Note: the PDK is modified. The flow below ran on ASAP7 with modified .lib files, in which the cells' delays, pin capacitances and power were randomly rescaled. The results are therefore not those of the original ASAP7. The other PDK files (.lef, .gds, wire RC) are unchanged.

<file path="src/rtl/regfile_mp_pkg.sv">
// Shared types, constants and the write-priority helper for the multi-port register file.
package regfile_mp_pkg;

  localparam int XLEN      = 32;
  localparam int REG_AW    = 5;
  localparam int ZERO_REG  = 0;
  localparam int MAX_PORTS = 8;

  typedef logic [REG_AW-1:0]    reg_idx_t;
  typedef logic [XLEN-1:0]      xlen_t;
  typedef logic [MAX_PORTS-1:0] port_mask_t;

  // Keeps only the highest set bit: the highest-index write port wins a collision.
  function automatic port_mask_t hi_onehot(input port_mask_t mask);
    hi_onehot = '0;
    for (int p = 0; p < MAX_PORTS; p++) begin
      if (mask[p]) begin
        hi_onehot    = '0;
        hi_onehot[p] = 1'b1;
      end
    end
  endfunction

endpackage

</file>
<file path="src/rtl/regfile_mp_if.sv">
// Read/write/reserve bundle between the core (master) and the register file (slave).
interface regfile_mp_if #(
  parameter int DATA_WIDTH    = 32,
  parameter int ADDRESS_WIDTH = 5,
  parameter int NUM_REGS      = 32,
  parameter int NUM_RD        = 2,
  parameter int NUM_WR        = 2
);
  logic [NUM_WR-1:0]                    we;
  logic [NUM_WR-1:0][ADDRESS_WIDTH-1:0] wr_addr;
  logic [NUM_WR-1:0][DATA_WIDTH-1:0]    wr_data;
  logic [NUM_RD-1:0][ADDRESS_WIDTH-1:0] rd_addr;
  logic [NUM_RD-1:0][DATA_WIDTH-1:0]    rd_data;
  logic [NUM_RD-1:0]                    rd_busy;
  logic                                 rsv_en;
  logic [ADDRESS_WIDTH-1:0]             rsv_addr;
  logic [NUM_REGS-1:0]                  busy_vec;

  modport master (
    output we, wr_addr, wr_data, rd_addr, rsv_en, rsv_addr,
    input  rd_data, rd_busy, busy_vec
  );

  modport slave (
    input  we, wr_addr, wr_data, rd_addr, rsv_en, rsv_addr,
    output rd_data, rd_busy, busy_vec
  );
endinterface

</file>
<file path="src/rtl/regfile_mp_scoreboard.sv">
// Per-register busy bits: set by reserve at issue, cleared by any writeback to the reg.
module regfile_mp_scoreboard
  import regfile_mp_pkg::*;
#(
  parameter int ADDRESS_WIDTH = REG_AW,
  parameter int NUM_REGS      = 32,
  parameter int NUM_WR        = 2
) (
  input  logic                                 clk,
  input  logic                                 rst,
  input  logic [NUM_WR-1:0]                    we,
  input  logic [NUM_WR-1:0][ADDRESS_WIDTH-1:0] wr_addr,
  input  logic                                 rsv_en,
  input  logic [ADDRESS_WIDTH-1:0]             rsv_addr,
  output logic [NUM_REGS-1:0]                  busy_vec
);

  logic [NUM_REGS-1:0] set_vec;
  logic [NUM_REGS-1:0] clr_vec;

  // x0 is skipped so it can never become busy.
  always_comb begin
    set_vec = '0;
    clr_vec = '0;
    for (int i = 1; i < NUM_REGS; i++) begin
      set_vec[i] = rsv_en && (rsv_addr == ADDRESS_WIDTH'(i));
      for (int p = 0; p < NUM_WR; p++) begin
        if (we[p] && (wr_addr[p] == ADDRESS_WIDTH'(i))) clr_vec[i] = 1'b1;
      end
    end
  end

  // A reserve in the same cycle as a write means a new producer: set wins.
  always_ff @(posedge clk or negedge rst) begin
    if (!rst) busy_vec <= '0;
    else      busy_vec <= set_vec | (busy_vec & ~clr_vec);
  end

endmodule

</file>
<file path="src/rtl/regfile_mp.sv">
// Multi-port integer register file: synchronous writes, combinational reads,
// x0 hard-wired to zero, optional same-cycle write bypass and a busy scoreboard.
module regfile_mp
  import regfile_mp_pkg::*;
#(
  parameter int DATA_WIDTH    = XLEN,
  parameter int ADDRESS_WIDTH = REG_AW,
  parameter int NUM_REGS      = 32,
  parameter int NUM_RD        = 2,
  parameter int NUM_WR        = 2,
  parameter bit BYPASS        = 1'b1
) (
  input  logic        clk,
  input  logic        rst,
  regfile_mp_if.slave bus
);

  logic [NUM_REGS-1:0][DATA_WIDTH-1:0] regs;
  logic [NUM_REGS-1:0][DATA_WIDTH-1:0] wr_val;
  logic [NUM_REGS-1:0]                 wr_hit;
  logic [NUM_REGS-1:0][MAX_PORTS-1:0]  wmatch;
  logic [NUM_REGS-1:0][MAX_PORTS-1:0]  wwin;
  logic [NUM_REGS-1:0]                 busy_vec;

  // Resolve which port (if any) lands in each register; out-of-range indices match nothing.
  always_comb begin
    wr_hit = '0;
    wr_val = '0;
    wmatch = '0;
    wwin   = '0;
    for (int i = 0; i < NUM_REGS; i++) begin
      for (int p = 0; p < NUM_WR; p++) begin
        wmatch[i][p] = (i != ZERO_REG) && bus.we[p] && (bus.wr_addr[p] == ADDRESS_WIDTH'(i));
      end
      wwin[i]   = hi_onehot(wmatch[i]);
      wr_hit[i] = |wmatch[i];
      for (int p = 0; p < NUM_WR; p++) begin
        if (wwin[i][p]) wr_val[i] = bus.wr_data[p];
      end
    end
  end

  always_ff @(posedge clk or negedge rst) begin
    if (!rst) begin
      regs <= '0;
    end else begin
      for (int i = 0; i < NUM_REGS; i++) begin
        if (wr_hit[i]) regs[i] <= wr_val[i];
      end
    end
  end

  regfile_mp_scoreboard #(
    .ADDRESS_WIDTH (ADDRESS_WIDTH),
    .NUM_REGS      (NUM_REGS),
    .NUM_WR        (NUM_WR)
  ) u_sb (
    .clk      (clk),
    .rst      (rst),
    .we       (bus.we),
    .wr_addr  (bus.wr_addr),
    .rsv_en   (bus.rsv_en),
    .rsv_addr (bus.rsv_addr),
    .busy_vec (busy_vec)
  );

  assign bus.busy_vec = busy_vec;

  for (genvar r = 0; r < NUM_RD; r++) begin : g_rd
    port_mask_t            bmatch;
    port_mask_t            bwin;
    logic                  in_range;
    logic [DATA_WIDTH-1:0] data;
    logic                  busy;

    // Reads are forced to zero while reset is held, including the bypass path.
    assign in_range = rst
                   && (bus.rd_addr[r] != ADDRESS_WIDTH'(ZERO_REG))
                   && ({1'b0, bus.rd_addr[r]} < (ADDRESS_WIDTH+1)'(NUM_REGS));

    always_comb begin
      bmatch = '0;
      for (int p = 0; p < NUM_WR; p++) begin
        bmatch[p] = BYPASS && bus.we[p] && (bus.wr_addr[p] == bus.rd_addr[r]);
      end
      bwin = hi_onehot(bmatch);
      data = '0;
      busy = 1'b0;
      if (in_range) begin
        data = regs[bus.rd_addr[r]];
        busy = busy_vec[bus.rd_addr[r]];
        for (int p = 0; p < NUM_WR; p++) begin
          if (bwin[p]) begin
            data = bus.wr_data[p];
            busy = 1'b0;
          end
        end
      end
    end

    assign bus.rd_data[r] = data;
    assign bus.rd_busy[r] = busy;
  end

endmodule

</file>
<file path="src/flat_wrapper.sv">
// flat-port wrapper written by rule: the top's interface ports become plain ports
module regfile_mp_flat import regfile_mp_pkg::*;
#(
  parameter int DATA_WIDTH    = XLEN,
  parameter int ADDRESS_WIDTH = REG_AW,
  parameter int NUM_REGS      = 32,
  parameter int NUM_RD        = 2,
  parameter int NUM_WR        = 2,
  parameter bit BYPASS        = 1'b1
)
  (clk, rst, bus_we, bus_wr_addr, bus_wr_data, bus_rd_addr, bus_rsv_en, bus_rsv_addr, bus_rd_data, bus_rd_busy, bus_busy_vec);
  regfile_mp_if #(.DATA_WIDTH(DATA_WIDTH), .ADDRESS_WIDTH(ADDRESS_WIDTH), .NUM_REGS(NUM_REGS), .NUM_RD(NUM_RD), .NUM_WR(NUM_WR)) bus_i ();
  input  logic clk;
  input  logic rst;
  input wire logic [$bits(bus_i.we)-1:0] bus_we;
  input wire logic [$bits(bus_i.wr_addr)-1:0] bus_wr_addr;
  input wire logic [$bits(bus_i.wr_data)-1:0] bus_wr_data;
  input wire logic [$bits(bus_i.rd_addr)-1:0] bus_rd_addr;
  input wire logic [$bits(bus_i.rsv_en)-1:0] bus_rsv_en;
  input wire logic [$bits(bus_i.rsv_addr)-1:0] bus_rsv_addr;
  output wire logic [$bits(bus_i.rd_data)-1:0] bus_rd_data;
  output wire logic [$bits(bus_i.rd_busy)-1:0] bus_rd_busy;
  output wire logic [$bits(bus_i.busy_vec)-1:0] bus_busy_vec;
  assign bus_i.we = bus_we;
  assign bus_i.wr_addr = bus_wr_addr;
  assign bus_i.wr_data = bus_wr_data;
  assign bus_i.rd_addr = bus_rd_addr;
  assign bus_i.rsv_en = bus_rsv_en;
  assign bus_i.rsv_addr = bus_rsv_addr;
  assign bus_rd_data = bus_i.rd_data;
  assign bus_rd_busy = bus_i.rd_busy;
  assign bus_busy_vec = bus_i.busy_vec;
  regfile_mp #(.DATA_WIDTH(DATA_WIDTH), .ADDRESS_WIDTH(ADDRESS_WIDTH), .NUM_REGS(NUM_REGS), .NUM_RD(NUM_RD), .NUM_WR(NUM_WR), .BYPASS(BYPASS)) u_core (.clk(clk), .rst(rst), .bus(bus_i));
endmodule
</file>
<file path="config.mk">
export PLATFORM = asap7
export DESIGN_NAME = regfile_mp_flat
export DESIGN_NICKNAME = d
export VERILOG_FILES = /design/src/rtl/regfile_mp_pkg.sv /design/src/rtl/regfile_mp_if.sv /design/src/rtl/regfile_mp_scoreboard.sv /design/src/rtl/regfile_mp.sv /design/src/flat_wrapper.sv
export SDC_FILE = /design/constraint.sdc
export NUM_CORES = 2
export LEC_CHECK = 0
export BC_NLDM_LIB_FILES = /design/modified/asap7sc7p5t_AO_RVT_FF_nldm_211120.lib /design/modified/asap7sc7p5t_INVBUF_RVT_FF_nldm_220122.lib /design/modified/asap7sc7p5t_OA_RVT_FF_nldm_211120.lib /design/modified/asap7sc7p5t_SIMPLE_RVT_FF_nldm_211120.lib /design/modified/asap7sc7p5t_SEQ_RVT_FF_nldm_220123.lib
export BUFFER_PORTS_ARGS = -buffer_cell BUFx2_ASAP7_75t_R
export CAP_MARGIN = 20
export CORE_MARGIN = 2.5
export CORE_UTILIZATION = 25
export CORNER = BC
export DETAILED_ROUTE_END_ITERATION = 10
export PLACE_DENSITY = 0.4
export RECOVER_POWER = 50
export SYNTH_ARGS = -nofsm -noshare
export SYNTH_HDL_FRONTEND = slang
export SYNTH_SLANG_ARGS = --single-unit
</file>
<file path="constraint.sdc">
# times in ps, capacitances in fF
create_clock -name clk -period 193 [get_ports clk]
set_clock_uncertainty 20 [all_clocks]
set_input_delay 19.3 -clock clk [delete_from_list [all_inputs] [get_ports clk]]
set_output_delay 19.3 -clock clk [all_outputs]
set_load 1 [all_outputs]
</file>
<file path="asap7_excerpts/config.mk">
# Excerpt of asap7/config.mk
# The design's config.mk overrides what is set with ?=.
export DONT_USE_CELLS          = *x1p*_ASAP7* *xp*_ASAP7*
export DONT_USE_CELLS          += SDF* ICG*
export PLACE_DENSITY ?= 0.60
export MIN_ROUTING_LAYER       ?= M2
export MIN_CLK_ROUTING_LAYER   ?= M4
export MAX_ROUTING_LAYER       ?= M7
</file>
<file path="asap7_excerpts/tech.lef">
# Excerpt of asap7/lef/asap7_tech_1x_201209.lef
LAYER M2
  TYPE ROUTING ;
  DIRECTION HORIZONTAL ;
  WIDTH 0.018 ;
  PITCH 0.045 0.036 ;
END M2
LAYER M3
  TYPE ROUTING ;
  DIRECTION VERTICAL ;
  PITCH 0.036 ;
  WIDTH 0.018 ;
END M3
LAYER M4
  TYPE ROUTING ;
  DIRECTION HORIZONTAL ;
  PITCH 0.048 ;
  WIDTH 0.024 ;
END M4
LAYER M5
  TYPE ROUTING ;
  DIRECTION VERTICAL ;
  PITCH 0.048 ;
  WIDTH 0.024 ;
END M5
LAYER M6
  TYPE ROUTING ;
  DIRECTION HORIZONTAL ;
  PITCH 0.064 ;
  WIDTH 0.032 ;
END M6
LAYER M7
  TYPE ROUTING ;
  DIRECTION VERTICAL ;
  PITCH 0.064 ;
  WIDTH 0.032 ;
  TYPE ROUTING ;
  DIRECTION VERTICAL ;
END M7
# Excerpt of asap7/lef/asap7sc7p5t_28_R_1x_220121a.lef
SITE asap7sc7p5t
  CLASS CORE ;
  SIZE 0.054 BY 0.270 ;
END asap7sc7p5t
</file>
<file path="asap7_excerpts/setRC.tcl">
# Excerpt of asap7/setRC.tcl
# kohm/um and fF/um, for estimates until the routed wires are extracted.
set_layer_rc -layer M2 -resistance 4.62311E-02 -capacitance 1.84542E-01
set_layer_rc -layer M3 -resistance 3.63251E-02 -capacitance 1.53955E-01
set_layer_rc -layer M4 -resistance 2.03083E-02 -capacitance 1.89434E-01
set_layer_rc -layer M5 -resistance 1.93005E-02 -capacitance 1.71593E-01
set_layer_rc -layer M6 -resistance 1.18619E-02 -capacitance 1.76146E-01
set_layer_rc -layer M7 -resistance 1.25311E-02 -capacitance 1.47030E-01
set_wire_rc -signal -resistance 3.23151E-02 -capacitance 1.73323E-01
set_wire_rc -clock -resistance 5.13971E-02 -capacitance 1.44549E-01
</file>
<file path="asap7_excerpts/modified/cells.lib">
/* modified .lib (not the original values) */
/* Excerpt of the modified library that the flow read. It holds, for a selection of cell families,
   the type with the most total area after synthesis. It also covers part of the worst setup path
   after synthesis. Some of that path's arcs have their delay table, with only the index points near
   the path's slews and loads. Of an arc's conditions, only those that set its delay on the path are
   kept. The other tables are samples, cut to their first index points. Units and nominal
   conditions, the same in each file, are given once. Everything else is left out. */
/* /design/modified/asap7sc7p5t_AO_RVT_FF_nldm_211120.lib (modified) */
library (asap7sc7p5t_AO_RVT_FF_nldm_211120) {
  delay_model : table_lookup;
  capacitive_load_unit (1,ff);
  leakage_power_unit : "1pW";
  time_unit : "1ps";
  voltage_unit : "1V";
  nom_voltage : 0.77;
  lu_table_template (delay_template_7x7_x1) {
    variable_1 : input_net_transition;
    variable_2 : total_output_net_capacitance;
  }
  power_lut_template (power_template_7x7_x1) {
    variable_1 : input_transition_time;
    variable_2 : total_output_net_capacitance;
  }
  cell (AO221x1_ASAP7_75t_R) {
    area : 0.1458;
    leakage_power () {
      value : 114.898;
    }
    pin (Y) {
      direction : output;
      function : "(A1 * A2) + (B1 * B2) + (C)";
      max_capacitance : 46.08;
      timing () {
        related_pin : "A1";
        timing_sense : positive_unate;
        timing_type : combinational;
        cell_rise (delay_template_7x7_x1) {
          index_1 ("5, 10, 20");
          index_2 ("0.72, 1.44");
          values ( \
            "12.5341, 14.1426", \
            "13.3769, 14.9875", \
            "15.2881, 16.8925" \
          );
        }
      }
      internal_power () {
        related_pin : "C";
        when : "(!A1 * !A2 * !B1 * !B2)";
        rise_power (power_template_7x7_x1) {
          index_1 ("5, 10, 20");
          index_2 ("0.72, 1.44");
          values ( \
            "0.111486, 0.115952", \
            "0.108215, 0.112472", \
            "0.104809, 0.10671" \
          );
        }
      }
    }
    pin (A1) {
      direction : input;
      capacitance : 0.56635;
      rise_capacitance : 0.55823;
      fall_capacitance : 0.56635;
    }
    pin (A2) {
      direction : input;
      capacitance : 0.529429;
      rise_capacitance : 0.526357;
      fall_capacitance : 0.529429;
    }
    pin (B1) {
      direction : input;
      capacitance : 0.61607;
      rise_capacitance : 0.616055;
      fall_capacitance : 0.61607;
    }
    pin (B2) {
      direction : input;
      capacitance : 0.580593;
      rise_capacitance : 0.580593;
      fall_capacitance : 0.575112;
    }
    pin (C) {
      direction : input;
      capacitance : 0.577165;
      rise_capacitance : 0.568823;
      fall_capacitance : 0.577165;
    }
  }
}
/* /design/modified/asap7sc7p5t_INVBUF_RVT_FF_nldm_220122.lib (modified) */
library (asap7sc7p5t_INVBUF_RVT_FF_nldm_211120) {
  lu_table_template (delay_template_7x7_x1) {
    variable_1 : input_net_transition;
    variable_2 : total_output_net_capacitance;
  }
  cell (BUFx2_ASAP7_75t_R) {
    area : 0.0729;
    leakage_power () {
      value : 150.473;
    }
    pin (Y) {
      direction : output;
      function : "A";
      max_capacitance : 92.16;
    }
    pin (A) {
      direction : input;
      capacitance : 0.767466;
      rise_capacitance : 0.767466;
      fall_capacitance : 0.767019;
    }
  }
  cell (BUFx4f_ASAP7_75t_R) {
    area : 0.11664;
    pin (Y) {
      direction : output;
      function : "A";
      max_capacitance : 184.32;
      timing () {
        related_pin : "A";
        timing_sense : positive_unate;
        timing_type : combinational;
        cell_rise (delay_template_7x7_x1) {
          index_1 ("5, 10, 20");
          index_2 ("5.76, 11.52, 23.04");
          values ( \
            "8.51167, 10.8807, 15.4165", \
            "9.37918, 11.7656, 16.2987", \
            "10.9127, 13.2886, 17.8057" \
          );
        }
      }
    }
    pin (A) {
      direction : input;
      capacitance : 1.44963;
      rise_capacitance : 1.44963;
      fall_capacitance : 1.44889;
    }
  }
  cell (INVx1_ASAP7_75t_R) {
    area : 0.04374;
    leakage_power () {
      value : 49.2505;
    }
    pin (Y) {
      direction : output;
      function : "!A";
      max_capacitance : 46.08;
      timing () {
        related_pin : "A";
        timing_sense : negative_unate;
        timing_type : combinational;
        cell_rise (delay_template_7x7_x1) {
          index_1 ("5, 10, 20");
          index_2 ("0.72, 1.44");
          values ( \
            "3.96401, 5.47127", \
            "5.09206, 6.75476", \
            "6.68848, 8.89704" \
          );
        }
      }
    }
    pin (A) {
      direction : input;
      capacitance : 0.704227;
      rise_capacitance : 0.704188;
      fall_capacitance : 0.704227;
    }
  }
}
/* /design/modified/asap7sc7p5t_OA_RVT_FF_nldm_211120.lib (modified) */
library (asap7sc7p5t_OA_RVT_FF_nldm_211120) {
  lu_table_template (delay_template_7x7_x1) {
    variable_1 : input_net_transition;
    variable_2 : total_output_net_capacitance;
  }
  power_lut_template (power_template_7x7_x1) {
    variable_1 : input_transition_time;
    variable_2 : total_output_net_capacitance;
  }
  cell (OA21x2_ASAP7_75t_R) {
    area : 0.10206;
    leakage_power () {
      value : 121.945;
    }
    pin (Y) {
      direction : output;
      function : "(A1 * B) + (A2 * B)";
      max_capacitance : 92.16;
      timing () {
        related_pin : "A1";
        timing_sense : positive_unate;
        timing_type : combinational;
        cell_rise (delay_template_7x7_x1) {
          index_1 ("5, 10, 20");
          index_2 ("1.44, 2.88, 5.76");
          values ( \
            "10.0993, 11.7333, 14.5323", \
            "11.0429, 12.6774, 15.4742", \
            "12.8522, 14.4698, 17.2609" \
          );
        }
      }
      internal_power () {
        related_pin : "B";
        when : "(!A1 * A2)";
        rise_power (power_template_7x7_x1) {
          index_1 ("5, 10");
          index_2 ("1.44, 2.88");
          values ( \
            "0.249843, 0.261405", \
            "0.243054, 0.253849" \
          );
        }
      }
    }
    pin (A1) {
      direction : input;
      capacitance : 0.667826;
      rise_capacitance : 0.65893;
      fall_capacitance : 0.667826;
    }
    pin (A2) {
      direction : input;
      capacitance : 0.700369;
      rise_capacitance : 0.700369;
      fall_capacitance : 0.700295;
    }
    pin (B) {
      direction : input;
      capacitance : 0.687227;
      rise_capacitance : 0.687227;
      fall_capacitance : 0.679592;
    }
  }
}
/* /design/modified/asap7sc7p5t_SIMPLE_RVT_FF_nldm_211120.lib (modified) */
library (asap7sc7p5t_SIMPLE_RVT_FF_nldm_250407) {
  lu_table_template (delay_template_7x7) {
    variable_1 : input_net_transition;
    variable_2 : total_output_net_capacitance;
  }
  cell (AND2x2_ASAP7_75t_R) {
    area : 0.08748;
    cell_leakage_power : 189.176;
    leakage_power () {
      value : 189.176;
    }
    pin (Y) {
      direction : output;
      function : "(A * B)";
      max_capacitance : 92.16;
    }
    pin (A) {
      direction : input;
      capacitance : 0.797393;
      rise_capacitance : 0.797393;
      fall_capacitance : 0.781473;
    }
    pin (B) {
      direction : input;
      capacitance : 0.813586;
      rise_capacitance : 0.812356;
      fall_capacitance : 0.813586;
    }
  }
  cell (AND5x1_ASAP7_75t_R) {
    area : 0.11664;
    pin (Y) {
      direction : output;
      function : "(A * B * C * D * E)";
      max_capacitance : 368.64;
      timing () {
        related_pin : "B";
        timing_sense : positive_unate;
        timing_type : combinational;
        cell_rise (delay_template_7x7) {
          index_1 ("10, 20");
          index_2 ("5.76, 11.52, 23.04");
          values ( \
            "32.7687, 45.3463, 69.4102", \
            "34.3428, 46.931, 71.0156" \
          );
        }
      }
    }
    pin (A) {
      direction : input;
      capacitance : 0.797751;
      rise_capacitance : 0.795119;
      fall_capacitance : 0.797751;
    }
    pin (B) {
      direction : input;
      capacitance : 0.734665;
      rise_capacitance : 0.734665;
      fall_capacitance : 0.72038;
    }
    pin (C) {
      direction : input;
      capacitance : 0.732673;
      rise_capacitance : 0.732673;
      fall_capacitance : 0.717115;
    }
    pin (D) {
      direction : input;
      capacitance : 0.732219;
      rise_capacitance : 0.732219;
      fall_capacitance : 0.715808;
    }
    pin (E) {
      direction : input;
      capacitance : 0.790171;
      rise_capacitance : 0.790171;
      fall_capacitance : 0.772535;
    }
  }
  cell (NAND2x1_ASAP7_75t_R) {
    area : 0.08748;
    cell_leakage_power : 122.678;
    leakage_power () {
      value : 122.678;
    }
    pin (Y) {
      direction : output;
      function : "(!A) + (!B)";
      max_capacitance : 46.08;
      timing () {
        related_pin : "A";
        timing_sense : negative_unate;
        timing_type : combinational;
        cell_rise (delay_template_7x7) {
          index_1 ("5, 10");
          index_2 ("1.44, 2.88");
          values ( \
            "9.17177, 12.8303", \
            "10.7237, 14.4072" \
          );
        }
      }
    }
    pin (A) {
      direction : input;
      capacitance : 1.10056;
      rise_capacitance : 1.10056;
      fall_capacitance : 1.06622;
    }
    pin (B) {
      direction : input;
      capacitance : 1.10216;
      rise_capacitance : 1.10052;
      fall_capacitance : 1.10216;
    }
  }
  cell (NOR2x1_ASAP7_75t_R) {
    area : 0.08748;
    cell_leakage_power : 76.149;
    leakage_power () {
      value : 76.149;
    }
    pin (Y) {
      direction : output;
      function : "(!A * !B)";
      max_capacitance : 46.08;
      timing () {
        related_pin : "A";
        timing_sense : negative_unate;
        timing_type : combinational;
        cell_rise (delay_template_7x7) {
          index_1 ("5, 10, 20");
          index_2 ("0.72, 1.44, 2.88");
          values ( \
            "3.63815, 4.65107, 6.63221", \
            "4.29164, 5.33689, 7.32794", \
            "5.13354, 6.37977, 8.59215" \
          );
        }
      }
    }
    pin (A) {
      direction : input;
      capacitance : 1.32912;
      rise_capacitance : 1.28436;
      fall_capacitance : 1.32912;
    }
    pin (B) {
      direction : input;
      capacitance : 1.34711;
      rise_capacitance : 1.34711;
      fall_capacitance : 1.34472;
    }
  }
  cell (OR3x1_ASAP7_75t_R) {
    area : 0.08748;
    cell_leakage_power : 111.394;
    leakage_power () {
      value : 111.394;
    }
    pin (Y) {
      direction : output;
      function : "(A) + (B) + (C)";
      max_capacitance : 46.08;
      timing () {
        related_pin : "A";
        timing_sense : positive_unate;
        timing_type : combinational;
        cell_rise (delay_template_7x7) {
          index_1 ("5, 10, 20");
          index_2 ("2.88, 5.76");
          values ( \
            "10.5374, 15.5528", \
            "11.4725, 16.4944", \
            "12.7957, 17.8288" \
          );
        }
      }
    }
    pin (A) {
      direction : input;
      capacitance : 0.849804;
      rise_capacitance : 0.849804;
      fall_capacitance : 0.848207;
    }
    pin (B) {
      direction : input;
      capacitance : 0.797143;
      rise_capacitance : 0.781898;
      fall_capacitance : 0.797143;
    }
    pin (C) {
      direction : input;
      capacitance : 0.840148;
      rise_capacitance : 0.823112;
      fall_capacitance : 0.840148;
    }
  }
  cell (TIEHIx1_ASAP7_75t_R) {
    area : 0.04374;
    cell_leakage_power : 1.13295;
    leakage_power () {
      value : 1.13295;
    }
    pin (H) {
      direction : output;
      function : "1";
    }
  }
  cell (XNOR2x2_ASAP7_75t_R) {
    area : 0.16038;
    pin (Y) {
      direction : output;
      function : "(A * B) + (!A * !B)";
      max_capacitance : 92.16;
      timing () {
        related_pin : "B";
        timing_sense : negative_unate;
        timing_type : combinational;
        when : "!A";
        cell_fall (delay_template_7x7) {
          index_1 ("10, 20");
          index_2 ("1.44, 2.88, 5.76");
          values ( \
            "15.4561, 17.0098, 19.5601", \
            "16.6022, 18.1568, 20.7128" \
          );
        }
      }
    }
    pin (A) {
      direction : input;
      capacitance : 1.09306;
      rise_capacitance : 1.08659;
      fall_capacitance : 1.09306;
    }
    pin (B) {
      direction : input;
      capacitance : 1.02448;
      rise_capacitance : 1.02448;
      fall_capacitance : 0.927399;
    }
  }
  cell (XOR2x2_ASAP7_75t_R) {
    area : 0.16038;
    cell_leakage_power : 356.447;
    leakage_power () {
      value : 356.447;
    }
    pin (Y) {
      direction : output;
      function : "(A * !B) + (!A * B)";
      max_capacitance : 92.16;
    }
    pin (A) {
      direction : input;
      capacitance : 1.00578;
      rise_capacitance : 0.927906;
      fall_capacitance : 1.00578;
    }
    pin (B) {
      direction : input;
      capacitance : 1.09256;
      rise_capacitance : 1.09256;
      fall_capacitance : 1.08595;
    }
  }
}
/* /design/modified/asap7sc7p5t_SEQ_RVT_FF_nldm_220123.lib (modified) */
library (asap7sc7p5t_SEQ_RVT_FF_nldm_220123) {
  lu_table_template (delay_template_7x7) {
    variable_1 : input_net_transition;
    variable_2 : total_output_net_capacitance;
  }
  power_lut_template (passive_power_template_7x1) {
    variable_1 : input_transition_time;
  }
  cell (DFFASRHQNx1_ASAP7_75t_R) {
    area : 0.37908;
    leakage_power () {
      value : 366.088;
    }
    pin (QN) {
      direction : output;
      function : "IQN";
      max_capacitance : 46.08;
      timing () {
        related_pin : "CLK";
        timing_sense : non_unate;
        timing_type : rising_edge;
        cell_rise (delay_template_7x7) {
          index_1 ("5, 10, 20");
          index_2 ("0.72, 1.44");
          values ( \
            "32.5106, 35.6187", \
            "33.8439, 36.9609", \
            "36.2268, 39.3441" \
          );
        }
      }
    }
    pin (CLK) {
      direction : input;
      capacitance : 0.719507;
      rise_capacitance : 0.719507;
      fall_capacitance : 0.71923;
      internal_power () {
        when : "(!D * !RESETN * !SETN * !QN)";
        rise_power (passive_power_template_7x1) {
          index_1 ("5, 10, 20");
          values ( \
            "0.48168, 0.47471, 0.46796" \
          );
        }
      }
    }
    pin (D) {
      direction : input;
      capacitance : 0.891503;
      rise_capacitance : 0.891503;
      fall_capacitance : 0.887331;
    }
    pin (RESETN) {
      direction : input;
      capacitance : 1.14816;
      rise_capacitance : 1.14816;
      fall_capacitance : 1.14443;
    }
    pin (SETN) {
      direction : input;
      capacitance : 1.66518;
      rise_capacitance : 1.66182;
      fall_capacitance : 1.66518;
    }
    ff (IQN,IQNN) {
      clear : "!SETN";
      clocked_on : "CLK";
      next_state : "!D";
      preset : "!RESETN";
    }
  }
}
</file>
# results with the modified .lib
After elaboration in Yosys (flattened, before gate mapping)
Index checks and enable logic that the tools add are counted.

Order comparisons: 2. Eq/ne operators: 97. Multiplexer cells: 210. Bitwise logic cells: 3. Reduce and logical (&&, ||, !) cells: 132.

Operator list (number): 32-bit two-way mux (70); 32-bit binary-select mux with 5-bit select (2); 5-bit == test (second input constant) (48); 5-bit by 4-bit == test with 1-bit output (second input constant) (24); 1-bit two-way mux (103); 1-bit logical AND (99); 2-bit two-way mux (33); 2-bit OR reduction (31); 5-bit by 3-bit == test with 1-bit output (second input constant) (12); 32-bit AND (1); 32-bit inverter (1); 32-bit OR (1); 5-bit by 2-bit == test with 1-bit output (second input constant) (6); 5-bit == test (4); 5-bit by 1-bit == test with 1-bit output (second input constant) (3); 5-bit by 6-bit < comparator with 1-bit output (second input constant) (2); 1-bit binary-select mux with 5-bit select (2); 5-bit nonzero test (2).

Register bits: 1024. Input port bits: 94. Output and inout bits: 98. Logic and storage cells: 476.

Logic depth before layout (Yosys ltp)
Word-level depth: 7. Depth in mapped cells: 10. Gate-level depth less buffers: 6.

Cells and area by module
From an unflattened synthesis, not the netlist that was laid out.

Cells, all modules: 9334. Area total of the unflattened synthesis: 1161.822 µm².

Modules (own cells, without submodules): regfile_mp (instances 1, cells each 9120, area an instance 1133.799 µm², sequential area each 376.047 µm²); regfile_mp_scoreboard (instances 1, cells each 214, area an instance 28.023 µm², sequential area each 11.751 µm²).

Worst setup path before layout
OpenSTA, ideal clock, no wires.

Path type: input to output. Start point: in bus_rd_addr[6]. End point: out bus_rd_busy[1]. Data arrival time: 133.3 ps. Data required time: 153.7 ps. Slack: 20.4 ps. Stages on the path: 8. Buffers on the path: 4. Path through: BUFx4f -> BUFx2 -> XNOR2x2 -> NAND2x1 -> OR3x1 -> BUFx2 -> AND5x1 -> BUFx2.

Longest elaborated chain between the ends: 7. Elaborated cells on any way between the ends: 13. Those cells by class: eq/ne (2); mux (7); reduce/logical (4).

Ends and longest elaborated chain: from (decl) (line flat_wrapper.sv:18) `input wire logic [$bits(bus_i.rd_addr)-1:0] bus_rd_addr;`; parallel branches: the longest is 6 deep, another holds 1-bit binary-select mux with 5-bit select; 1-bit two-way mux * (line regfile_mp.sv:89) `if (in_range) begin`; to (decl) (line flat_wrapper.sv:22) `output wire logic [$bits(bus_i.rd_busy)-1:0] bus_rd_busy;`.

Mark *: on every way between the ends. The select of a mux whose other input is x is not followed.

Worst setup path in the final report
Start point: in rst. End point: out bus_rd_data[58].

Longest elaborated chain between the ends: 2.

Ends and longest elaborated chain: from (decl) (line flat_wrapper.sv:14) `input logic rst;`; 1-bit logical AND (line regfile_mp.sv:78) `&& (bus.rd_addr[r] != ADDRESS_WIDTH'(ZERO_REG))`; 32-bit two-way mux (line regfile_mp.sv:89); to (decl) (line flat_wrapper.sv:21) `output wire logic [$bits(bus_i.rd_data)-1:0] bus_rd_data;`.

No other way between the ends.

Use of the excerpt's cells after synthesis
Instances and area: DFFASRHQNx1 (number 1023, total area 387.799 µm²); AO221x1 (number 962, total area 140.260 µm²); OA21x2 (number 1093, total area 111.552 µm²); NOR2x1 (number 946, total area 82.756 µm²); NAND2x1 (number 934, total area 81.706 µm²); BUFx2 (number 1036, total area 75.524 µm²); INVx1 (number 630, total area 27.556 µm²); OR3x1 (number 205, total area 17.933 µm²); AND2x2 (number 191, total area 16.709 µm²); XOR2x2 (number 10, total area 1.604 µm²); XNOR2x2 (number 6, total area 0.962 µm²); BUFx4f (number 3, total area 0.350 µm²); AND5x1 (number 1, total area 0.117 µm²); TIEHIx1 (number 1, total area 0.044 µm²); types not in the excerpt (27) (number 1994, total area 220.683 µm²); all cells (number 9035, total area 1165.554 µm²).

Worst setup path after synthesis, arc by arc
OpenSTA, ideal clock, no wires.

Path type: input to output. Input arrival: 19.3 ps.

Arcs: BUFx4f (timing arc A->Y, edge in and out rise->rise, input transition 0.0 ps, output load 10.91 fF, arc delay 9.7 ps, arrival at the output 29.0 ps); BUFx2 (timing arc A->Y, edge in and out rise->rise, input transition 11.2 ps, output load 7.93 fF, arc delay 13.9 ps, arrival at the output 43.0 ps); XNOR2x2 (timing arc B->Y, edge in and out rise->fall, input transition 15.3 ps, output load 1.07 fF, arc delay 15.7 ps, arrival at the output 58.6 ps); NAND2x1 (timing arc A->Y, edge in and out fall->rise, input transition 4.6 ps, output load 2.60 fF, arc delay 12.0 ps, arrival at the output 70.6 ps); OR3x1 (timing arc A->Y, edge in and out rise->rise, input transition 19.2 ps, output load 5.50 fF, arc delay 17.3 ps, arrival at the output 87.9 ps); BUFx2 (timing arc A->Y, edge in and out rise->rise, input transition 22.8 ps, output load 7.04 fF, arc delay 14.9 ps, arrival at the output 102.9 ps); AND5x1 (timing arc B->Y, edge in and out rise->rise, input transition 13.9 ps, output load 0.77 fF, arc delay 22.5 ps, arrival at the output 125.3 ps); BUFx2 (timing arc A->Y, edge in and out rise->rise, input transition 10.0 ps, output load 1.00 fF, arc delay 7.9 ps, arrival at the output 133.3 ps).

Data arrival time: 133.3 ps. Data required time: 153.7 ps. Slack: 20.4 ps.

# results with the modified .lib
==> impl_metrics.env <==
export IMPL_cap_violations=2
export IMPL_finalWeightedCongestion=0.6369
export IMPL_grt_use_total=0.1355
export IMPL_setup_tns_ps=-12065
export IMPL_p_switching_mw=14.36
export IMPL_synth_area_top_cells="DFFASRHQNx1_ASAP7_75t_R 33%, AO221x1_ASAP7_75t_R 12%, OA21x2_ASAP7_75t_R 9.6%, OA211x2_ASAP7_75t_R 9.2%, NOR2x1_ASAP7_75t_R 7.1%"
export IMPL_pwr_share_seq=0.404
export IMPL_cts_htree_levels=2
export IMPL_floorplan_core_area_um2=4640
export IMPL_drc=0
export IMPL_num_antenna_cells=0
export IMPL_distinct_cell_type_count_after_synthesis=41
export IMPL_placementRows=252
export IMPL_tritoncts="built"
export IMPL_grt_first_pass_wirelength_um=82160
export IMPL_netlist_area_um2=1166
export IMPL_ys_async_sr_fraction=1.000
export IMPL_die_area_um2=5370
export IMPL_die_x_um=73.28
export IMPL_portion_of_the_post_synthesis_area_used_by_sequential_elements=0.3327
export IMPL_cp_end_kind="output port"
export IMPL_power_density_nw_per_um2=30040
export IMPL_post_route_util=0.3116
export IMPL_placed_cells=11350
export IMPL_yosysWarningCount=1
export IMPL_io_pins=192
export IMPL_status="finished with violations"
export IMPL_detail_route_iter0_violations=4891
export IMPL_routed_wire_length_per_instance_um=5.068
export IMPL_drtAntennaViolNets=0
export IMPL_ir_worst_vdd_uv=16680
export IMPL_hold_path_class="in -> async"
export IMPL_period_utilization=1.335
export IMPL_report_final_hold_viol_count=0
export IMPL_stdcell_count=12690
export IMPL_grt_overflow_total=0
export IMPL_reg2reg_setup_slack_ps=68
export IMPL_syn_to_final_growth_pct=24.06
export IMPL_via_count=121400
export IMPL_initial_utilization=0.2512
export IMPL_total_leakage_power_nw=1308
export IMPL_dr_pass1_iters=7
export IMPL_grt_pass1_vias=95550
export IMPL_violations="capacitance limit, slew limit, setup timing"
export IMPL_clk_path_buf_depth=3
export IMPL_yosysTopAreaCellShare=0.3327
export IMPL_post_drt_via_cell_ratio=9.561
export IMPL_pwr_share_comb=0.399
export IMPL_cts_bufs_inserted=58
export IMPL_timing_worst_slew_pin_value_ps=368.2
export IMPL_max_slew_margin=-0.1508
export IMPL_syn_inst_count=9035
export IMPL_die_height_um=73.28
export IMPL_power_share_switching=0.3305
export IMPL_worst_endpoint_arrival_ps=218
export IMPL_critical_path_max_fanout=20
export IMPL_criticalPathCategory="in -> out"
export IMPL_final_hold_slack_ps=15.86
export IMPL_placement_setup_worst_slack_ps=-51.70
export IMPL_post_route_cell_area_um2=1446
export IMPL_ys_seq_elements=1023
export IMPL_final_max_slew_viols=20
export IMPL_worst_ep_required_time_ps=154
export IMPL_numPortBuffers=190
export IMPL_rsz0062_at_grt="true"
export IMPL_place_area_um2=1323
export IMPL_setup_viol_count_final=650
export IMPL_cts_root_buf="BUFx16f_ASAP7_75t_R"
export IMPL_power_internal_mw=29.08
export IMPL_power_share_of_the_clock_group=0.196
export IMPL_clock_latency_ps=58
export IMPL_design_power_total_mw=43.44
export IMPL_drive_gt1_frac=0.4553
export IMPL_totalWireLength_um=64330
export IMPL_grt_start_max_net_pins=137
export IMPL_dp_hpwl_um=45780
export IMPL_synth_area_leader_cell="DFFASRHQNx1_ASAP7_75t_R"
export IMPL_design_final_nets=11980
export IMPL_fin_ws_ps=-64.68
export IMPL_clkTransAtPathRegs_ps=18
export IMPL_synth_main_ff_cell="DFFASRHQNx1_ASAP7_75t_R"
export IMPL_clock_sinks=1023
export IMPL_worstSetupStartpointType="primary input"
export IMPL_max_freq_mhz=3881
export IMPL_final_period_minus_worst_setup_slack_ps=257.7
export IMPL_post_synth_cell_area_avg_um2=0.1290
## flip-flops by register name, indices dropped and copies added, names as in the netlist
| name | count |
|---|---|
| u_core.regs | 992 |
| u_core.u_sb.busy_vec | 31 |
## cell usage in the layout (no fill, tap or decap), types with 90 or more instances in the layout
| master | count |
|---|---|
| AND2x2_ASAP7_75t_R | 191 |
| AND3x1_ASAP7_75t_R | 90 |
| AO21x1_ASAP7_75t_R | 360 |
| AO221x1_ASAP7_75t_R | 949 |
| AOI21x1_ASAP7_75t_R | 93 |
| BUFx2_ASAP7_75t_R | 1229 |
| BUFx3_ASAP7_75t_R | 1223 |
| BUFx6f_ASAP7_75t_R | 455 |
| DFFASRHQNx1_ASAP7_75t_R | 1023 |
| INVx1_ASAP7_75t_R | 626 |
| NAND2x1_ASAP7_75t_R | 924 |
| NOR2x1_ASAP7_75t_R | 944 |
| OA211x2_ASAP7_75t_R | 916 |
| OA21x2_ASAP7_75t_R | 1093 |
| OR3x1_ASAP7_75t_R | 205 |
| TIEHIx1_ASAP7_75t_R | 1023 |
## cells in the mapped netlist, types with 2 or more instances
cell / instances
NOR3x1_ASAP7_75t_R: 3
AND2x4_ASAP7_75t_R: 7
AND3x2_ASAP7_75t_R: 2
AND4x1_ASAP7_75t_R: 25
AND3x1_ASAP7_75t_R: 96
OA31x2_ASAP7_75t_R: 30
BUFx3_ASAP7_75t_R: 105
AO32x1_ASAP7_75t_R: 79
DFFASRHQNx1_ASAP7_75t_R: 1023
NOR2x1_ASAP7_75t_R: 946
AND2x2_ASAP7_75t_R: 191
OR3x1_ASAP7_75t_R: 205
AO21x1_ASAP7_75t_R: 365
BUFx2_ASAP7_75t_R: 1036
AOI22x1_ASAP7_75t_R: 32
INVx1_ASAP7_75t_R: 630
OA221x2_ASAP7_75t_R: 6
AOI221x1_ASAP7_75t_R: 5
OR4x1_ASAP7_75t_R: 52
BUFx6f_ASAP7_75t_R: 7
BUFx4f_ASAP7_75t_R: 3
OA21x2_ASAP7_75t_R: 1093
AO221x1_ASAP7_75t_R: 962
INVx2_ASAP7_75t_R: 3
AOI21x1_ASAP7_75t_R: 93
OA211x2_ASAP7_75t_R: 916
OAI21x1_ASAP7_75t_R: 46
AO31x2_ASAP7_75t_R: 13
XNOR2x2_ASAP7_75t_R: 6
AOI211x1_ASAP7_75t_R: 19
XOR2x2_ASAP7_75t_R: 10
OR2x2_ASAP7_75t_R: 83
NOR2x2_ASAP7_75t_R: 2
NAND2x1_ASAP7_75t_R: 934
## timing repair
action / in CTS / in global routing
resized for setup: 121 / 35
hold buffers: 995 / 4
setup buffers: 171 / 75
gates cloned: 0 / 3
setup endpoints to repair: 78 / 248
endpoints found under the hold margin: 1762 / 3
pin swaps: 218 / 156
## worst paths after layout
path                                         startpoint                            to  cells after the start
max                                                 rst               bus_rd_data[58]                     14
min in group clk           u_core.regs[525]$_DFFE_PN0P_  u_core.regs[525]$_DFFE_PN0P_                      2
min                                                 rst   u_core.regs[34]$_DFFE_PN0P_                      9
max reg2reg                u_core.regs[495]$_DFFE_PN0P_  u_core.regs[495]$_DFFE_PN0P_                      7
max in group asynchronous                           rst  u_core.regs[890]$_DFFE_PN0P_                     11
min reg2reg                u_core.regs[525]$_DFFE_PN0P_  u_core.regs[525]$_DFFE_PN0P_                      2
## per-layer routing
layer,global-route usage,vias to the layer above,wire (um)
M1,-,37280,-
M2,0.2979,71010,22410
M3,0.2678,11950,29870
M4,0.05548,1082,8959
M5,0.04045,20,3026
M6,0,4,4
M7,0.001040,-,57
## power groups by stage
stage	Clock (mW)	Combinational, mW	Sequential, mW
after floorplan	0	12.1	17.7
after global placement	0	15.1	18.0
after detailed placement	0	15.1	18.0
after CTS	8.52	17.0	17.6
after global routing	8.77	17.9	17.6
final	8.52	17.4	17.6
## cell type report
type	count	area [um2]
Clock buffer	73	27.64
Multi-Input combinational cell	6225	665.1
Inverter	634	28.17
Timing Repair Buffer	2922	266.5
Clock inverter	33	3.907
Tap cell	758	22.10
Tie cell	1024	44.79
Fill cell	22270	3194
Sequential cell	1023	387.8
## kinds of logic (layout without fill, tap and decap cells)
family          count (synthesis)  in the layout  synth area share
xor+xnor                       17             17          0.002352
other cells                     2           1024        0.00007505
simple gates                 2549           2549            0.1931
compound gates               3659           3659            0.3741
buf+inv                      1785           3662           0.09771
flops                        1023           1023            0.3327
## critical path, cell delays in order
cell and delay, ps:
BUFx2_ASAP7_75t_R 10, BUFx2_ASAP7_75t_R 11, BUFx2_ASAP7_75t_R 7, BUFx2_ASAP7_75t_R 7, BUFx2_ASAP7_75t_R 7, BUFx2_ASAP7_75t_R 8
BUFx2_ASAP7_75t_R 10, BUFx2_ASAP7_75t_R 12, BUFx2_ASAP7_75t_R 19, OA21x2_ASAP7_75t_R 22, BUFx6f_ASAP7_75t_R 10, OA21x2_ASAP7_75t_R 15
OA21x2_ASAP7_75t_R 11, BUFx3_ASAP7_75t_R 7
Note: power is estimated with default switching activity, not from simulation.
